**config.mk**
```make
export PLATFORM = ihp-sg13g2
export DESIGN_NAME = service_4_led_pattern_gen
export DESIGN_NICKNAME = d
export VERILOG_FILES = /design/src/rtl/service_4_led_pattern_gen.sv
export SDC_FILE = /design/constraint.sdc
export NUM_CORES = 1
export LEC_CHECK = 0
export ABC_AREA = 0
export CAP_MARGIN = 30
export CORE_MARGIN = 20
export CORE_UTILIZATION = 59
export CTS_CLUSTER_DIAMETER = 50
export CTS_CLUSTER_SIZE = 6
export DETAILED_ROUTE_END_ITERATION = 6
export DONT_BUFFER_PORTS = 1
export PLACE_DENSITY = 0.82
export SLEW_MARGIN = 20
export SYNTH_ARGS = -nofsm -noshare
export SYNTH_HDL_FRONTEND = slang
export SYNTH_SLANG_ARGS = --single-unit
export TNS_END_PERCENT = 50
```
**constraint.sdc**
```tcl
create_clock -name clk -period 2.1 [get_ports clk]
set_input_delay 0.105 -clock clk [delete_from_list [all_inputs] [get_ports clk]]
set_output_delay 0.105 -clock clk [all_outputs]
set_load 0.05 [all_outputs]
```
**src/rtl/service_4_led_pattern_gen.sv**
```systemverilog
// Target-pattern source for the alarm-off minigame: draws sparse pseudo-random LED
// patterns from a Galois LFSR, holds them while matched and redraws them on timeout.
module service_4_led_pattern_gen #(
    parameter int          WIDTH     = 10,
    parameter logic [15:0] SEED      = 16'hACE1,
    parameter int          MAX_ONES  = 4,
    parameter int          TIMEOUT   = 100_000_000,
    parameter int          MAX_TRIES = 15
) (
    input  logic             clk,
    input  logic             resetn,
    input  logic [2:0]       alarm_state,
    input  logic [WIDTH-1:0] SPDTs,
    output logic [WIDTH-1:0] random_led,
    output logic             pattern_valid,
    output logic             matched,
    output logic             redraw_pulse
);

    localparam logic [1:0] S_IDLE = 2'b00;
    localparam logic [1:0] S_DRAW = 2'b01;
    localparam logic [1:0] S_SHOW = 2'b10;
    localparam logic [1:0] S_LOCK = 2'b11;
    localparam logic [2:0] GAME_STATE = 3'b100;
    localparam int CW = $clog2(WIDTH + 1);

    logic [15:0]      lfsr_reg, lfsr_next;
    logic [1:0]       state_reg, state_next;
    logic [WIDTH-1:0] led_reg, led_next;
    logic [WIDTH-1:0] last_reg, last_next;
    logic [3:0]       tries_reg, tries_next;
    logic [31:0]      timer_reg, timer_next;
    logic             pulse_reg, pulse_next;

    logic [WIDTH-1:0] cand;
    logic [WIDTH-1:0] fallback;
    logic [WIDTH-1:0] pick;
    logic [CW-1:0]    ones;
    logic             cand_ok;
    logic             active;

    assign lfsr_next = lfsr_reg[0] ? ((lfsr_reg >> 1) ^ 16'hB400) : (lfsr_reg >> 1);
    assign cand      = lfsr_reg[WIDTH-1:0];
    assign active    = (alarm_state == GAME_STATE);

    always_comb begin
        ones = '0;
        for (int i = 0; i < WIDTH; i++) begin
            ones = ones + CW'(cand[i]);
        end
    end

    // Rotating the last pattern keeps its sparsity and guarantees a different target.
    assign fallback = (last_reg != '0) ? {last_reg[WIDTH-2:0], last_reg[WIDTH-1]}
                                       : {{(WIDTH-1){1'b0}}, 1'b1};
    assign cand_ok  = (cand != '0) && (ones <= CW'(MAX_ONES)) && (cand != last_reg);
    assign pick     = cand_ok ? cand : fallback;

    always_comb begin
        state_next = state_reg;
        led_next   = led_reg;
        last_next  = last_reg;
        tries_next = tries_reg;
        timer_next = timer_reg;
        pulse_next = 1'b0;
        if (state_reg != S_IDLE && !active) begin
            state_next = S_IDLE;
            led_next   = '0;
            tries_next = '0;
        end else begin
            case (state_reg)
                S_IDLE: begin
                    if (active) state_next = S_DRAW;
                end
                S_DRAW: begin
                    if (cand_ok || tries_reg == 4'(MAX_TRIES)) begin
                        led_next   = pick;
                        last_next  = pick;
                        timer_next = '0;
                        tries_next = '0;
                        state_next = S_SHOW;
                    end else begin
                        tries_next = tries_reg + 4'd1;
                    end
                end
                S_SHOW: begin
                    if (SPDTs == led_reg) begin
                        state_next = S_LOCK;
                    end else if (timer_reg == 32'(TIMEOUT - 1)) begin
                        state_next = S_DRAW;
                        pulse_next = 1'b1;
                    end else begin
                        timer_next = timer_reg + 32'd1;
                    end
                end
                default: begin
                    if (SPDTs != led_reg) begin
                        state_next = S_SHOW;
                        timer_next = '0;
                    end
                end
            endcase
        end
    end

    always_ff @(posedge clk or negedge resetn) begin
        if (!resetn) begin
            lfsr_reg  <= SEED;
            state_reg <= S_IDLE;
            led_reg   <= '0;
            last_reg  <= '0;
            tries_reg <= '0;
            timer_reg <= '0;
            pulse_reg <= 1'b0;
        end else begin
            lfsr_reg  <= lfsr_next;
            state_reg <= state_next;
            led_reg   <= led_next;
            last_reg  <= last_next;
            tries_reg <= tries_next;
            timer_reg <= timer_next;
            pulse_reg <= pulse_next;
        end
    end

    assign random_led    = led_reg;
    assign pattern_valid = (state_reg == S_SHOW) || (state_reg == S_LOCK);
    assign matched       = (state_reg == S_LOCK);
    assign redraw_pulse  = pulse_reg;

endmodule

```
* After elaboration in Yosys (flattened, before gate mapping) *
Cells that the tools add are included.

storage, ports and cells
  flip-flop bits (word level) = 75
  RAM bits = 0
  memories = 0
  latch bits = 0
  ROM bits = 0

cells by class
  eq/ne operators = 15
  reductions and logical operators = 18
  mux-type cells = 25
  divide/modulo/power cells = 0
  shifts and indexed selects = 0
  multiply operators = 0
  magnitude comparators = 1
  bitwise operators = 3
  $add $sub $neg = 11

operators with widths
  cell                   count
  $mux 32                4
  $pmux 32 s3            1
  $mux 10                5
  $add 32x1->32 const B  1
  $eq 32x27->1 const B   1
  $add 4x1->4            6
  $ne 10x10->1           2
  $reduce_bool 10->1     2
  $mux 16                1
  $mux 2                 6
  $mux 4                 3
  $eq 10x10->1           1
  $ne 2x2->1 const B     3
  $ne 3x3->1 const B     2
  $pmux 2 s3             1
  $reduce_and 6->1       1
  $reduce_bool 2->1      3
  $reduce_bool 5->1      1
  $add 3x1->4            1
  $add 4x1->4 const B    1
  $eq 2x2->1 const B     2
  $eq 4x4->1 const B     1
  $le 4x3->1 const B     1
  $mux 1                 4
  15 further kinds       19

* Depth between registers and ports, before layout *
Gate-level depths: netlist of the first run.

  word-level depth = 16
  gate-level depth with buffers = 12
  depth with buffers taken out = 9

* Least setup slack after synthesis of the first run *
OpenSTA, ideal clock, no wires.

  kind = register -> register
  from = register lfsr_reg[0]
  to = register timer_reg[19]
  setup slack = 456 ps
  clock period less this slack = 1644 ps
  data arrival time = 1527 ps
  path buffers = 3
  data required time = 1983 ps
  stages on the path, launching flop included = 13
  cells stage by stage = dfrbpq_1 > buf_8 > xnor2_1 > xnor2_1 > or2_1 > nand4_1 > nand4_1 > or3_1 > buf_8 > a21oi_2 > buf_8 > nand4_1 > and2_1

between the ends
  cells in the longest elaborated chain, start to end = 15
  elaborated cells between the ends (all ways) = 17
  those cells by class = 9 x add/sub; 1 x order compare; 2 x eq/ne; 5 x reduce/logical

ends and longest elaborated chain
  item                            line  source
  from (decl)                     27    logic [15:0] lfsr_reg, lfsr_next;
  from (signal assigned)          116   lfsr_reg <= lfsr_next;
  $add 1x1->2                     49    ones = ones + CW'(cand[i]);
  $add 2x1->3                     49
  $add 3x1->4                     49
  $add 4x1->4 (6 in a row)        49
  $le 4x3->1                      56    assign cand_ok = (cand != '0) && (ones <= CW'(MAX_ONES)) && (cand != last_reg);
  $logic_and 1x1->1               56
  $logic_and 1x1->1 (*)           56
  $logic_or 1x1->1 (*)            76    if (cand_ok || tries_reg == 4'(MAX_TRIES)) begin
  $ne 2x2->1 (no line) (*)        --
  $reduce_and 6->1 (no line) (*)  --
  to (signal assigned)            121   timer_reg <= timer_next;
  to (decl)                       32    logic [31:0] timer_reg, timer_next;

Mark *: on every way between the ends. The rest lies on a longest branch, timed or not.
A chain may end at the register's enable or synchronous reset.

* Worst setup path after layout of the first run *
  from = register lfsr_reg[0]
  to = register timer_reg[31]

Same word-level chain as after synthesis.

==> results by stage, run 1 <==
Routing:
- Wire segments on Metal4 add up to ~600 um in the final route.
- The remaining number of nets flagged by the antenna check after routing is 0.
- Before antenna repair, the detailed router went through 4 iterations.
- The routed design uses 6250 um of Metal3 wire.
- After detailed routing, the number of vias per cell comes to 6.85.
- The final wirelength is between 10,000 and 15,000 um.
- The remaining design rule violation count is 0.
- The number of vias after detailed routing is 3,639.
- The Metal2 wire length is 7200 um.
- After detailed routing, the average wire length per cell comes to 26.5 um.
- The highest metal layer with signal wires is Metal5.
- In this run, the number of DRC markers left after iteration 0 of detailed routing was 254.

Worst setup path:
- The signal on the critical path passes through buf_1 > nand2b_1 > nand4_1 > buf_1 > o21ai_1 > a221oi_1 > or3_1 > a21oi_2 > buf_1 > nand3_1 > a21o_1.
- At the worst endpoint, the arrival time is 2210 ps.
- The critical path startpoint category is a flop.
- The most numerous cell type found on the critical path is buf_1.
- Among all stages on the critical path, the largest delay is contributed by dfrbpq_1.
- On the worst path, the slowest cell contributes a delay of 260 ps.
- STA puts the critical path data required time at 2320 ps.
- Along the worst path, the maximum fanout reaches 8.
- The critical path endpoint category is a flop.
- The critical path in this run is classified as reg -> reg.

Logic synthesis:
- Synthesis produced a netlist with a net count of 502.
- The count of unique library cells instantiated by Yosys is 35.
- Summing the sequential cell areas from Yosys gives 47.5% of the chip area.
- A synthesized cell averages 15.9 um^2.
- In the synthesized netlist the dominant register cell turns out to be dfrbpq_1.
- The cell count after synthesis came out at between 400 and 500.
- The synthesized netlist occupies a cell area of 7730 um^2.
- The count of synthesis-stage warnings from yosys is 1.
- Counting flops and latches in the post-synthesis netlist gives 75.

Power:
- The worst-case IR drop observed on VDD is 3.64 mV.
- Power comes to 0.00306 W.
- Of the total power, combinational logic draws 3.9%.
- Summed over all cells, the static leakage comes to ~310 nW.
- Of the total power, the share spent switching nets is 15.8%.
- In this run the power spent charging and discharging nets is 0.000485 W.
- The clock network fraction of design power is 31.2%.
- In this run the power density over the cells is 371 nW/um^2.
- The cell internal power dissipation is roughly 0.0026 W.
- Sequential cells account for about two thirds of the total power.

Floorplan:
- The die is 154 um tall.
- The die is 154 um wide.
- The floorplan step defined a core boundary enclosing 12,500 um^2.
- The well-tap cell count is 0.
- In this run the core area contains 29 standard-cell rows.
- The floorplan die area is approximately 24,000 um^2.
- For this configuration, the core starts out at a cell density of 61.7%.
- The number of top-level pins is 28.

Outcome:
- The run finished, with violations left.
- The final reports fail on fanout limit.

STA:
- The max-fanout violation count is 1.
- For the final database, setup skew stands at 4.30 ps.
- The portion of the clock cycle consumed by the worst path in the final layout is 95.0%.
- Derived from the worst setup path, the maximum achievable clock frequency is around 500 MHz.
- Setup repair after global routing could not meet its margin everywhere.
- The number of failing hold endpoints at the final stage is 0.
- The total count of max-transition violations in the final report is 0.
- Headroom to the max-slew limit came out at between 80% and 90%.
- The post-layout minimum cycle time is 2000 ps.
- The transition time of the tightest slew-check pin is 455 ps.
- The final number of setup-violating endpoints is 0.
- Adding up every negative setup slack in the final design gives 0 ps.

Clock network:
- The clock tree synthesis step divided the H-tree into 4 levels.
- The CTS tree is built.
- The clock reaches the later pin of the worst-skew pair after 330 ps.
- The number of clock sinks seen by CTS is 75.
- After clock tree synthesis, the clock-pin slew on the worst setup and hold paths is about 30 ps.
- Counting along the longest clock path gives a buffer depth of 2.
- CTS placed an instance of buf_4 at the clock tree root.
- The number of CTS-inserted buffers is 17.

Layout:
- The share of layout cells above drive strength 1 is 5.84%.
- The register with the most flip-flops in the layout has 32 of them.
- After filler insertion, the fill cell instance count of the layout stands at 598.
- The repair_antennas step left the layout with diodes totalling 0.
- The area growth from synthesis to layout is 6.74%.
- The final-stage net count is 543.

GRT:
- The wire length of the first global-routing pass is 21,700 um.
- Summed over all layers, the global routing overflow is 0.
- The global router's overall resource usage is 7.90%.
- The via count of the first global-routing pass was 3,395.
- The maximum number of pins on one net before global-route repair is 76.
- The initial antenna violation count was 0.

Placed design:
- The post-detailed-placement half-perimeter wirelength is 9850 um.
- The routability congestion estimate from global placement is 0.496.
- Port buffering added 0 buffers.

Run:
- Max-cap violations in this run came to 0.

Hold path:
- The min-delay analysis places its worst path in the category in -> reg.
-- placed cells by master (no fill, tap or decap), types with 3 or more instances in the layout --
| cell | n |
|---|---|
| nor4_2 | 3 |
| nand2b_1 | 22 |
| buf_2 | 3 |
| dfrbpq_1 | 75 |
| nand3_1 | 14 |
| a21oi_1 | 41 |
| nor2b_1 | 13 |
| dlygate4sd3_1 | 3 |
| and4_1 | 3 |
| nand2_1 | 32 |
| or2_1 | 6 |
| a21o_1 | 11 |
| mux2_1 | 10 |
| buf_8 | 16 |
| xor2_1 | 10 |
| a221oi_1 | 5 |
| nor4_1 | 10 |
| nor3_1 | 16 |
| inv_1 | 44 |
| a22oi_1 | 9 |
| and3_1 | 6 |
| nand4_1 | 26 |
| and2_1 | 16 |
| xnor2_1 | 19 |
| o21ai_1 | 33 |
| nor2_1 | 27 |
| buf_1 | 45 |
-- cells by family after synthesis --
| family | Yosys count | share of synthesized area [%] |
|---|---|---|
| mux | 10 | 2.35 |
| compound gates | 101 | 13.1 |
| xor+xnor | 29 | 5.45 |
| simple gates | 203 | 24.7 |
| flops | 75 | 47.5 |
| buf+inv | 69 | 6.83 |
-- cells in the mapped netlist (9+ instances only) --
cell type,n,share of area (%)
o21ai_1,33,3.9
inv_1,39,2.7
nor2_1,27,2.5
and2_1,16,1.9
nand4_1,26,3.7
a21o_1,11,1.8
nand3_1,14,1.6
nand2_1,32,3.0
nor4_1,10,1.4
nand2b_1,22,2.6
nor2b_1,13,1.5
dfrbpq_1,75,48
a22oi_1,9,1.3
xnor2_1,19,3.6
xor2_1,10,1.9
buf_1,17,1.6
nor3_1,16,1.9
mux2_1,10,2.3
a21oi_1,41,4.8
-- critical path, delay by kind of cell (launching register included) --
family | cells | cell delay [ps]
buf+inv | 3 | 520
flops | 1 | 260
compound gates | 4 | 480
simple gates | 4 | 620
-- layer usage --
metal | up-vias | global-route usage (%)
Metal5 | - | 0
Metal4 | 4 | 0
Metal3 | 150 | 12.1
Metal2 | 1666 | 20.6
Metal1 | 1819 | -
-- power by group through the flow --
stage | sequential [W] | clock [W] | combinational (W)
6_report | 0.00198 | 0.000957 | 0.000120
5_1_grt | 0.00199 | 0.00103 | 0.000132
4_1_cts | 0.00199 | 0.000969 | 0.000113
3_5_place_dp | 0.00200 | 0 | 0.0000914
3_3_place_gp | 0.00200 | 0 | 0.0000873
2_1_floorplan | 0.00199 | 0 | 0.0000744
-- timing repair --
| item | CTS | global route |
|---|---|---|
| endpoints found under the hold margin | 76 | 0 |
| hold buffers | 3 | 0 |
| gates resized for setup | 0 | 3 |
| endpoints found under the setup margin | 0 | 25 |
| setup buffers | 0 | 3 |
-- path summary, 6_finish.rpt --
kind	depth (start not counted)	slack [ps]	startpoint	to
worst max register to register	11	100	lfsr_reg[0]	timer_reg[31]
min in group asynchronous	2	540	resetn	timer_reg[31]
worst min register to register	1	220	lfsr_reg[12]	lfsr_reg[11]
max in group asynchronous	4	1000	resetn	timer_reg[13]
worst max-delay path	11	100	lfsr_reg[0]	timer_reg[31]
worst min-delay path	3	120	alarm_state[2]	tries_reg[0]
-- metrics by stage --
| step | cell area, um^2 | util [%] | cells | setup slack (ps) | hold slack, ps |
|---|---|---|---|---|---|
| after floorplan | 7730 | - | 487 | 456 | 202 |
| after global placement | 7660 | 61.2 | 491 | 229 | 213 |
| after detailed placement | 7660 | 61.2 | 491 | 96.9 | 217 |
| after CTS | 8130 | 64.9 | 516 | 25.2 | 96.6 |
| after global routing | 8250 | 65.9 | 531 | -13.7 | 99.1 |
| final | 8250 | 65.9 | 531 | 105 | 120 |
-- area by class of cell --
| cell class | instances | area, um^2 | share of cell area [%] |
|---|---|---|---|
| sequential | 75 | 3670 | 44.5 |
| multi-input combinational | 343 | 3530 | 42.7 |
| timing repair buffer | 52 | 417 | 5.06 |
| clock buffer | 17 | 392 | 4.75 |
| inverter | 39 | 212 | 2.57 |
| clock inverter | 5 | 27.2 | 0.330 |
Power figures use the tool's default switching activity.
==> run 2: changes to the inputs <==
--- a/config.mk
+++ b/config.mk
@@ -13,7 +13,7 @@
 export CTS_CLUSTER_SIZE = 6
 export DETAILED_ROUTE_END_ITERATION = 6
 export DONT_BUFFER_PORTS = 1
-export PLACE_DENSITY = 0.82
+export PLACE_DENSITY_LB_ADDON = 0.1
 export SLEW_MARGIN = 20
 export SYNTH_ARGS = -nofsm -noshare
 export SYNTH_HDL_FRONTEND = slang
==> constraint.sdc (replaced) <==
create_clock -name clk -period 2.41 [get_ports clk]
set_input_delay 0.1205 -clock clk [delete_from_list [all_inputs] [get_ports clk]]
set_output_delay 0.1205 -clock clk [all_outputs]
set_load 0.05 [all_outputs]
==> results by stage, run 2 (synthesized netlist as in run 1, its figures left out) <==
Floorplan:
- The floorplan die width is 154 um (unchanged).
- The number of top-level pins is 28 (unchanged).
- The total number of placement rows is 29 (unchanged).
- The well-tap cell count came to 0 (unchanged).
- The height of the chip is 154 um (unchanged).
- The core area is 12,500 um^2 (unchanged).
- The floorplan die area is 23,900 um^2 (unchanged).
- The effective utilization at floorplan was 61.7% (unchanged).

STA:
- The highest achievable clock rate is 496 MHz (was 501 MHz).
- The worst clock skew on the final layout is 5.33 ps (was 4.30 ps).
- Unrepaired setup endpoints after global routing: false (was true).
- The max-fanout violation count came to 1 (unchanged).
- The total count of max-transition violations in the final report was 0 (unchanged).
- The setup TNS is 0 ps (unchanged).
- The worst relative slew slack is 82.3% (was 81.9%).
- The number of failing hold endpoints at the final stage was 0 (unchanged).
- The post-layout worst setup margin is 393 ps (was 105 ps).
- The portion of the clock cycle consumed by the worst path in the final layout is 83.7% (was 95.0%).
- The transition time of the tightest slew-check pin was 444 ps (was 455 ps).
- The post-layout minimum cycle time is 2020 ps (was 2000 ps).
- The final number of setup-violating endpoints came to 0 (unchanged).

Routing:
- The final wirelength was 13,800 um (was 14,100 um).
- The detailed-routing iteration count for the pre-antenna-repair pass came to 4 (unchanged).
- The remaining number of nets flagged by the antenna check after routing is 0 (unchanged).
- The number of vias after detailed routing is 3,526 (was 3,639).
- The number of DRC markers after the initial detailed-route iteration was 166 (was 254).
- The ratio of routed vias to standard cells was 6.82 (was 6.85).
- The remaining design rule violation count is 0 (unchanged).
- The average wire per cell in the routed design is 26.6 um (was 26.5 um).

Worst setup path:
- The required time of the critical path is 2630 ps (was 2320 ps).
- The startpoint-to-endpoint class of the critical path is reg -> reg (unchanged).
- The arrival time at the worst endpoint is 2230 ps (was 2210 ps).
- The largest driver fanout on the critical path came to 8 (unchanged).
- The critical path startpoint category is a flop (unchanged).
- The critical path endpoint category is a flop (unchanged).

Layout:
- The most common cell after layout, fill and taps aside is dfrbpq_1 (unchanged).
- The number of inserted diodes is 0 (unchanged).
- Top library cells by usage in the layout, fill and taps aside: dfrbpq_1, inv_1, a21oi_1 (was dfrbpq_1, buf_1, inv_1).
- The final-stage net count is 529 (was 543).
- The share of layout cells above drive strength 1 is 5.22% (was 5.84%).
- The number of fill cells in the layout was 624 (was 598).
- The non-filler instance count after layout was 517 (was 531).
- The flip-flop count of the largest register, all copies and words added is 32 (unchanged).
- The area growth from synthesis to layout is 5.26% (was 6.74%).
- The share of the core filled with cells in the final layout came to 65.0% (was 65.9%).

Outcome:
- Violations in the final reports: fanout limit (unchanged).
- Result of the run: finished with violations (unchanged).

Placed design:
- The routability congestion estimate from global placement came to 0.511 (was 0.496).
- The post-detailed-placement half-perimeter wirelength is 9620 um (was 9850 um).
- The instance count after placement with tap cells included is 479 (was 491).
- The count of buffers from port buffering came to 0 (unchanged).
- The worst slack after detailed placement came to 443 ps (was 96.9 ps).

Power:
- The power density normalized to cell area was 328 nW/um^2 (was 371 nW/um^2).
- The clock network fraction of design power is 31.5% (was 31.2%).
- The highest ir drop seen on vdd is 2.40 mV (was 3.64 mV).
- The switching portion of total power is 16.0% (was 15.8%).
- The portion of total power attributed to sequential cells is 65.0% (was 64.8%).
- The total power draw is 0.00267 W (was 0.00306 W).
- The combinational group share of total power came to 3.5% (was 3.9%).
- The leakage power figure is 315 nW (was 313 nW).
- The cell internal power dissipation was 0.00224 W (was 0.00258 W).
- The power spent charging and discharging nets came to 0.000427 W (was 0.000485 W).

GRT:
- The maximum number of pins on one net before global-route repair is 76 (unchanged).
- The initial antenna violation count is 0 (unchanged).
- The wire length of the first global-routing pass is 21,700 um (about the same).
- The via count of the first global-routing pass is 3,518 (was 3,395).
- The final global-route overflow total is 0 (unchanged).
- The global router's overall resource usage is 7.89% (was 7.90%).

Clock network:
- The CTS tree is built (unchanged).
- The maximum root-to-sink buffer count is 2 (unchanged).
- The number of CTS-inserted buffers is 17 (unchanged).
- The number of instances resized during post-cts repair was 0 (unchanged).
- The clock transition at the registers of the reported paths was 40 ps (was 30 ps).
- The clock latency on the worst-skew pair was 340 ps (was 330 ps).
- The number of clock sinks seen by CTS is 75 (unchanged).
- The total number of H-tree levels is 4 (unchanged).
- The cell at the root of the clock tree is buf_4 (unchanged).

Hold path:
- The kind of path behind the tightest hold check is in -> reg (unchanged).

Run:
- The number of max-cap violations came to 0 (unchanged).
==> run 2: area by class of cell <==
cell class | instances | area [um^2] | share of cell area, %
inverters | 39 | 212 | 2.61
multi-input cells | 343 | 3530 | 43.3
clock buffers | 17 | 392 | 4.82
flip-flops and latches | 75 | 3670 | 45.2
clock inverters | 5 | 27.2 | 0.335
repair buffers | 38 | 303 | 3.73
==> run 2: worst paths after layout <==
path                            slack, ps            end      startpoint  cells past startpoint
worst max-delay path                  390  timer_reg[28]    timer_reg[0]                     10
worst min-delay path                  110   timer_reg[9]  alarm_state[1]                      5
worst max register to register        390  timer_reg[28]    timer_reg[0]                     10
worst min register to register        230   lfsr_reg[11]    lfsr_reg[12]                      1
max in group asynchronous            1320  timer_reg[29]          resetn                      4
min in group asynchronous             480  timer_reg[30]          resetn                      2
==> run 2: per-layer routing <==
metal / track usage (%) / wire length [um] / vias to the layer above
Metal5: 0 / 11 / -
Metal4: 0.328 / 412 / 2
Metal3: 13.3 / 6780 / 91
Metal2: 18.6 / 6550 / 1628
Metal1: - / - / 1805
==> run 2: what timing repair did <==
item,CTS,global route
endpoints found under the hold margin,76,0
setup buffers,0,0
hold buffers,3,0
==> run 2: worst max-delay path, stage by stage, from the launching register on <==
cell      delay [ps]
dfrbpq_1         240
nand3_1          300
nor2_1           180
nand3_1          250
nor4_2           290
inv_1             70
o21ai_1          110
a21oi_2           90
buf_1            180
nand4_1           80
nor2b_1          110
==> run 2: metrics by stage <==
stage / instance area [um^2] / hold WS [ps]
floorplan: 7730 / 212
global placement: 7570 / 215
detailed placement: 7570 / 215
CTS: 8040 / 98.8
global route: 8130 / 120
finish: 8130 / 112
==> run 2: power groups by stage <==
stage	Combinational, W	Clock [W]	Sequential [W]
2_1_floorplan	0.0000649	0	0.00174
3_5_place_dp	0.0000691	0	0.00175
3_3_place_gp	0.0000675	0	0.00175
5_1_grt	0.000105	0.000906	0.00174
6_report	0.0000945	0.000840	0.00174
4_1_cts	0.0000879	0.000853	0.00174
==> run 3: changes to the inputs <==
--- a/config.mk
+++ b/config.mk
@@ -5,7 +5,7 @@
 export SDC_FILE = /design/constraint.sdc
 export NUM_CORES = 1
 export LEC_CHECK = 0
-export ABC_AREA = 0
+export ABC_AREA = 1
 export CAP_MARGIN = 30
 export CORE_MARGIN = 20
 export CORE_UTILIZATION = 59
==> constraint.sdc (replaced) <==
create_clock -name clk -period 1.86 [get_ports clk]
set_input_delay 0.093 -clock clk [delete_from_list [all_inputs] [get_ports clk]]
set_output_delay 0.093 -clock clk [all_outputs]
set_load 0.05 [all_outputs]
==> results by stage, run 3 <==
Outcome:
- Result of the run: finished with violations (unchanged).
- Violations in the final reports: fanout limit (unchanged).

Routing:
- The remaining design rule violation count came to 0 (unchanged).
- The remaining number of nets flagged by the antenna check after routing is 0 (unchanged).
- The length of routed Metal4 wiring is 500 um (was 412 um).
- The detailed-routing iteration count for the pre-antenna-repair pass was 4 (unchanged).
- The number of vias after detailed routing came to 3,490 (was 3,526).
- The average wire per cell in the routed design came to 21.5 um (was 26.6 um).
- The final wirelength is 12,300 um (was 13,800 um).
- The Metal2 wire length is 6940 um (was 6550 um).
- The length of routed Metal3 wiring is 4790 um (was 6780 um).
- The ratio of routed vias to standard cells is 6.13 (was 6.82).
- The number of DRC markers after the initial detailed-route iteration is 201 (was 166).

Logic synthesis:
- The share of synthesized area occupied by flip-flops and latches is 51.2% (was 47.5%).
- The synthesized area divided by synthesized cell count came to 14.5 um^2 (was 15.9 um^2).
- The count of unique library cells instantiated by Yosys is 28 (was 35).
- The netlist area before placement is 7170 um^2 (was 7730 um^2).
- The most frequently used flop master after synthesis is dfrbpq_1 (unchanged).
- Top cell types by occurrence after synthesis: inv_1, nand2_1, dfrbpq_1 (was dfrbpq_1, a21oi_1, inv_1).
- The register bit total from synthesis is 75 (unchanged).
- The number of cells produced by synthesis is 495 (was 487).
- Ranking of synthesized cells by area: dfrbpq_1, nand2_1, o21ai_1 (was dfrbpq_1, a21oi_1, o21ai_1).
- The synthesized net count is 510 (was 502).
- The proportion of netlist area held by the largest area contributor is 51.2% (was 47.5%).
- The cell taking the most area after synthesis is dfrbpq_1 (unchanged).
- The count of synthesis-stage warnings from yosys is 1 (unchanged).
- The dominant cell by count in the synthesized netlist is inv_1 (was dfrbpq_1).

GRT:
- The final global-route overflow total came to 0 (unchanged).
- The routing layer with the top usage in global route is Metal2 (unchanged).
- The wire length of the first global-routing pass is 19,200 um (was 21,700 um).
- The global-route track usage on Metal2 came to 20.2% (was 18.6%).
- The via count of the first global-routing pass is 3,225 (was 3,518).
- The initial antenna violation count is 0 (unchanged).
- The global router's overall resource usage is 7.44% (was 7.89%).
- The global routing Metal3 resource utilization is 10.7% (was 13.3%).
- The maximum number of pins on one net before global-route repair came to 76 (unchanged).
- The Metal4 demand-to-capacity share in global routing is 0% (was 0.328%).

Worst setup path:
- The required time of the critical path is 2080 ps (was 2630 ps).
- The launching point of the worst reg2reg path was timer_reg[0] (unchanged).
- The startpoint-to-endpoint class of the critical path is reg -> reg (unchanged).
- The arrival time at the worst endpoint is 2040 ps (was 2230 ps).
- The beginning of the critical path was timer_reg[0] (unchanged).
- The flop-to-flop setup slack is 30 ps (was 390 ps).
- The termination of the worst setup path is timer_reg[31] (was timer_reg[28]).
- The critical path endpoint category is a flop (unchanged).
- The largest driver fanout on the critical path is 5 (was 8).
- The critical path startpoint category is a flop (unchanged).
- The length in cells of the worst reg-to-reg path is 14 (was 10).
- The endpoint of the most critical register-to-register path is timer_reg[31] (was timer_reg[28]).

Clock network:
- The clock latency on the worst-skew pair is 330 ps (was 340 ps).
- The clock transition at the registers of the reported paths came to 30 ps (was 40 ps).
- The cell at the root of the clock tree is buf_4 (unchanged).
- The number of clock sinks seen by CTS is 75 (unchanged).
- The number of CTS-inserted buffers is 17 (unchanged).
- The total number of H-tree levels is 4 (unchanged).
- The CTS tree is built (unchanged).
- The maximum root-to-sink buffer count is 2 (unchanged).

STA:
- The number of failing hold endpoints at the final stage is 0 (unchanged).
- Unrepaired setup endpoints after global routing: true (was false).
- The total count of max-transition violations in the final report came to 0 (unchanged).
- The worst clock skew on the final layout was 3.53 ps (was 5.33 ps).
- The transition time of the tightest slew-check pin is 433 ps (was 444 ps).
- The worst relative slew slack is 82.7% (was 82.3%).
- The post-layout minimum cycle time was 1830 ps (was 2020 ps).
- The final number of setup-violating endpoints came to 0 (unchanged).
- The highest achievable clock rate was 547 MHz (was 496 MHz).
- The max-fanout violation count came to 2 (was 1).
- The post-layout worst setup margin is 32.4 ps (was 393 ps).
- The portion of the clock cycle consumed by the worst path in the final layout is 98.3% (was 83.7%).
- The setup TNS was 0 ps (unchanged).

Floorplan:
- The total number of placement rows is 28 (was 29).
- The height of the chip was 150 um (was 154 um).
- The floorplan die width is 150 um (was 154 um).
- The well-tap cell count is 0 (unchanged).
- The core area is 11,600 um^2 (was 12,500 um^2).
- The floorplan die area is 22,600 um^2 (was 23,900 um^2).
- The effective utilization at floorplan came to 61.7% (about the same).
- The number of top-level pins is 28 (unchanged).

Layout:
- The non-filler instance count after layout was 569 (was 517).
- The final-stage net count is 581 (was 529).
- The number of fill cells in the layout is 531 (was 624).
- The flip-flop count of the largest register, all copies and words added is 32 (unchanged).
- The number of inserted diodes is 0 (unchanged).
- Top library cells by usage in the layout, fill and taps aside: inv_1, dfrbpq_1, nand2_1 (was dfrbpq_1, inv_1, a21oi_1).
- The share of layout cells above drive strength 1 is 15.1% (was 5.22%).
- The area used by multi-input combinational logic was 3000 um^2 (was 3530 um^2).
- The area growth from synthesis to layout is 16.6% (was 5.26%).
- The combined flip-flop and latch cell area was 3680 um^2 (was 3670 um^2).
- The most common cell after layout, fill and taps aside is inv_1 (was dfrbpq_1).
- The summed area of non-filler cells in the final layout is 8370 um^2 (was 8130 um^2).

Placed design:
- The post-detailed-placement half-perimeter wirelength is 8730 um (was 9620 um).
- The count of buffers from port buffering was 0 (unchanged).
- The routability congestion estimate from global placement is 0.456 (was 0.511).
- The instance count after placement with tap cells included is 525 (was 479).
- The placement-stage cell area is 7410 um^2 (was 7570 um^2).
- The worst slack after detailed placement is -43.9 ps (was 443 ps).

Power:
- The highest ir drop seen on vdd was 6.68 mV (was 2.40 mV).
- The leakage power figure is 257 nW (was 315 nW).
- The power density normalized to cell area is 533 nW/um^2 (was 328 nW/um^2).
- The total power draw is 0.00446 W (was 0.00267 W).

Hold path:
- The kind of path behind the tightest hold check was in -> reg (unchanged).

Run:
- The number of max-cap violations is 0 (unchanged).
[run 3: metal layers]
layer,vias to the layer above,share of wire (%)
Metal1,1812,-
Metal2,1592,57
Metal3,84,39
Metal4,2,4.1
Metal5,-,0.16
[run 3: stage by stage]
stage	hold slack [ps]	util [%]
6_report	64.7	71.9
5_1_grt	80.5	71.9
4_1_cts	-131	67.8
3_5_place_dp	218	63.7
3_3_place_gp	217	63.7
2_1_floorplan	190	-
[run 3: worst min-delay path by stage]
stage | start | end | depth (start not counted) | slack (ps)
after detailed placement | resetn | timer_reg[22] | 0 | 220
after CTS | resetn | timer_reg[22] | 0 | -130
after global placement | resetn | timer_reg[22] | 0 | 220
after floorplan | resetn | last_reg[0] | 0 | 190
after global routing | alarm_state[0] | tries_reg[0] | 4 | 80
final | alarm_state[0] | tries_reg[0] | 4 | 60
[run 3: power by group]
group	total (W)	switching, W	internal (W)
Clock	0.00107	0.000418	0.000655
Combinational	0.000664	0.000393	0.000271
Sequential	0.00272	0.000145	0.00258
Total	0.00446	0.000956	0.00350
[run 3: cells by family (layout without fill, tap and decap cells)]
logic type,count (synthesis),in the layout,synth area share (%)
compound gates,99,99,12.7
flops,75,75,51.2
buf+inv,100,174,8.53
mux,1,1,0.253
simple gates,200,200,23.2
xor+xnor,20,20,4.05
[run 3: critical path, stage by stage (launching register included)]
cell	delay, ps
dfrbpq_2	190
nand2_2	70
nor2_2	70
nand3_1	150
nor3_2	130
nand4_1	140
buf_2	120
nor3_2	110
nand4_1	160
nor3_2	220
nand3_1	160
nand2_1	60
nand2_1	50
nand3_1	50
nand2_2	40
[run 3: final cells by class]
class | instances | share of cell area (%)
clock buffers | 17 | 4.68
clock inverters | 5 | 0.325
inverters | 86 | 5.77
multi-input cells | 320 | 35.9
flip-flops and latches | 75 | 44.0
repair buffers | 66 | 9.33
[run 3: what timing repair did]
| item | CTS | global route |
|---|---|---|
| setup buffers | 1 | 17 |
| pin swaps | 0 | 20 |
| hold buffers | 2 | 2 |
| resized for setup | 5 | 55 |
| endpoints found under the hold margin | 76 | 70 |
| setup endpoints to repair | 28 | 50 |
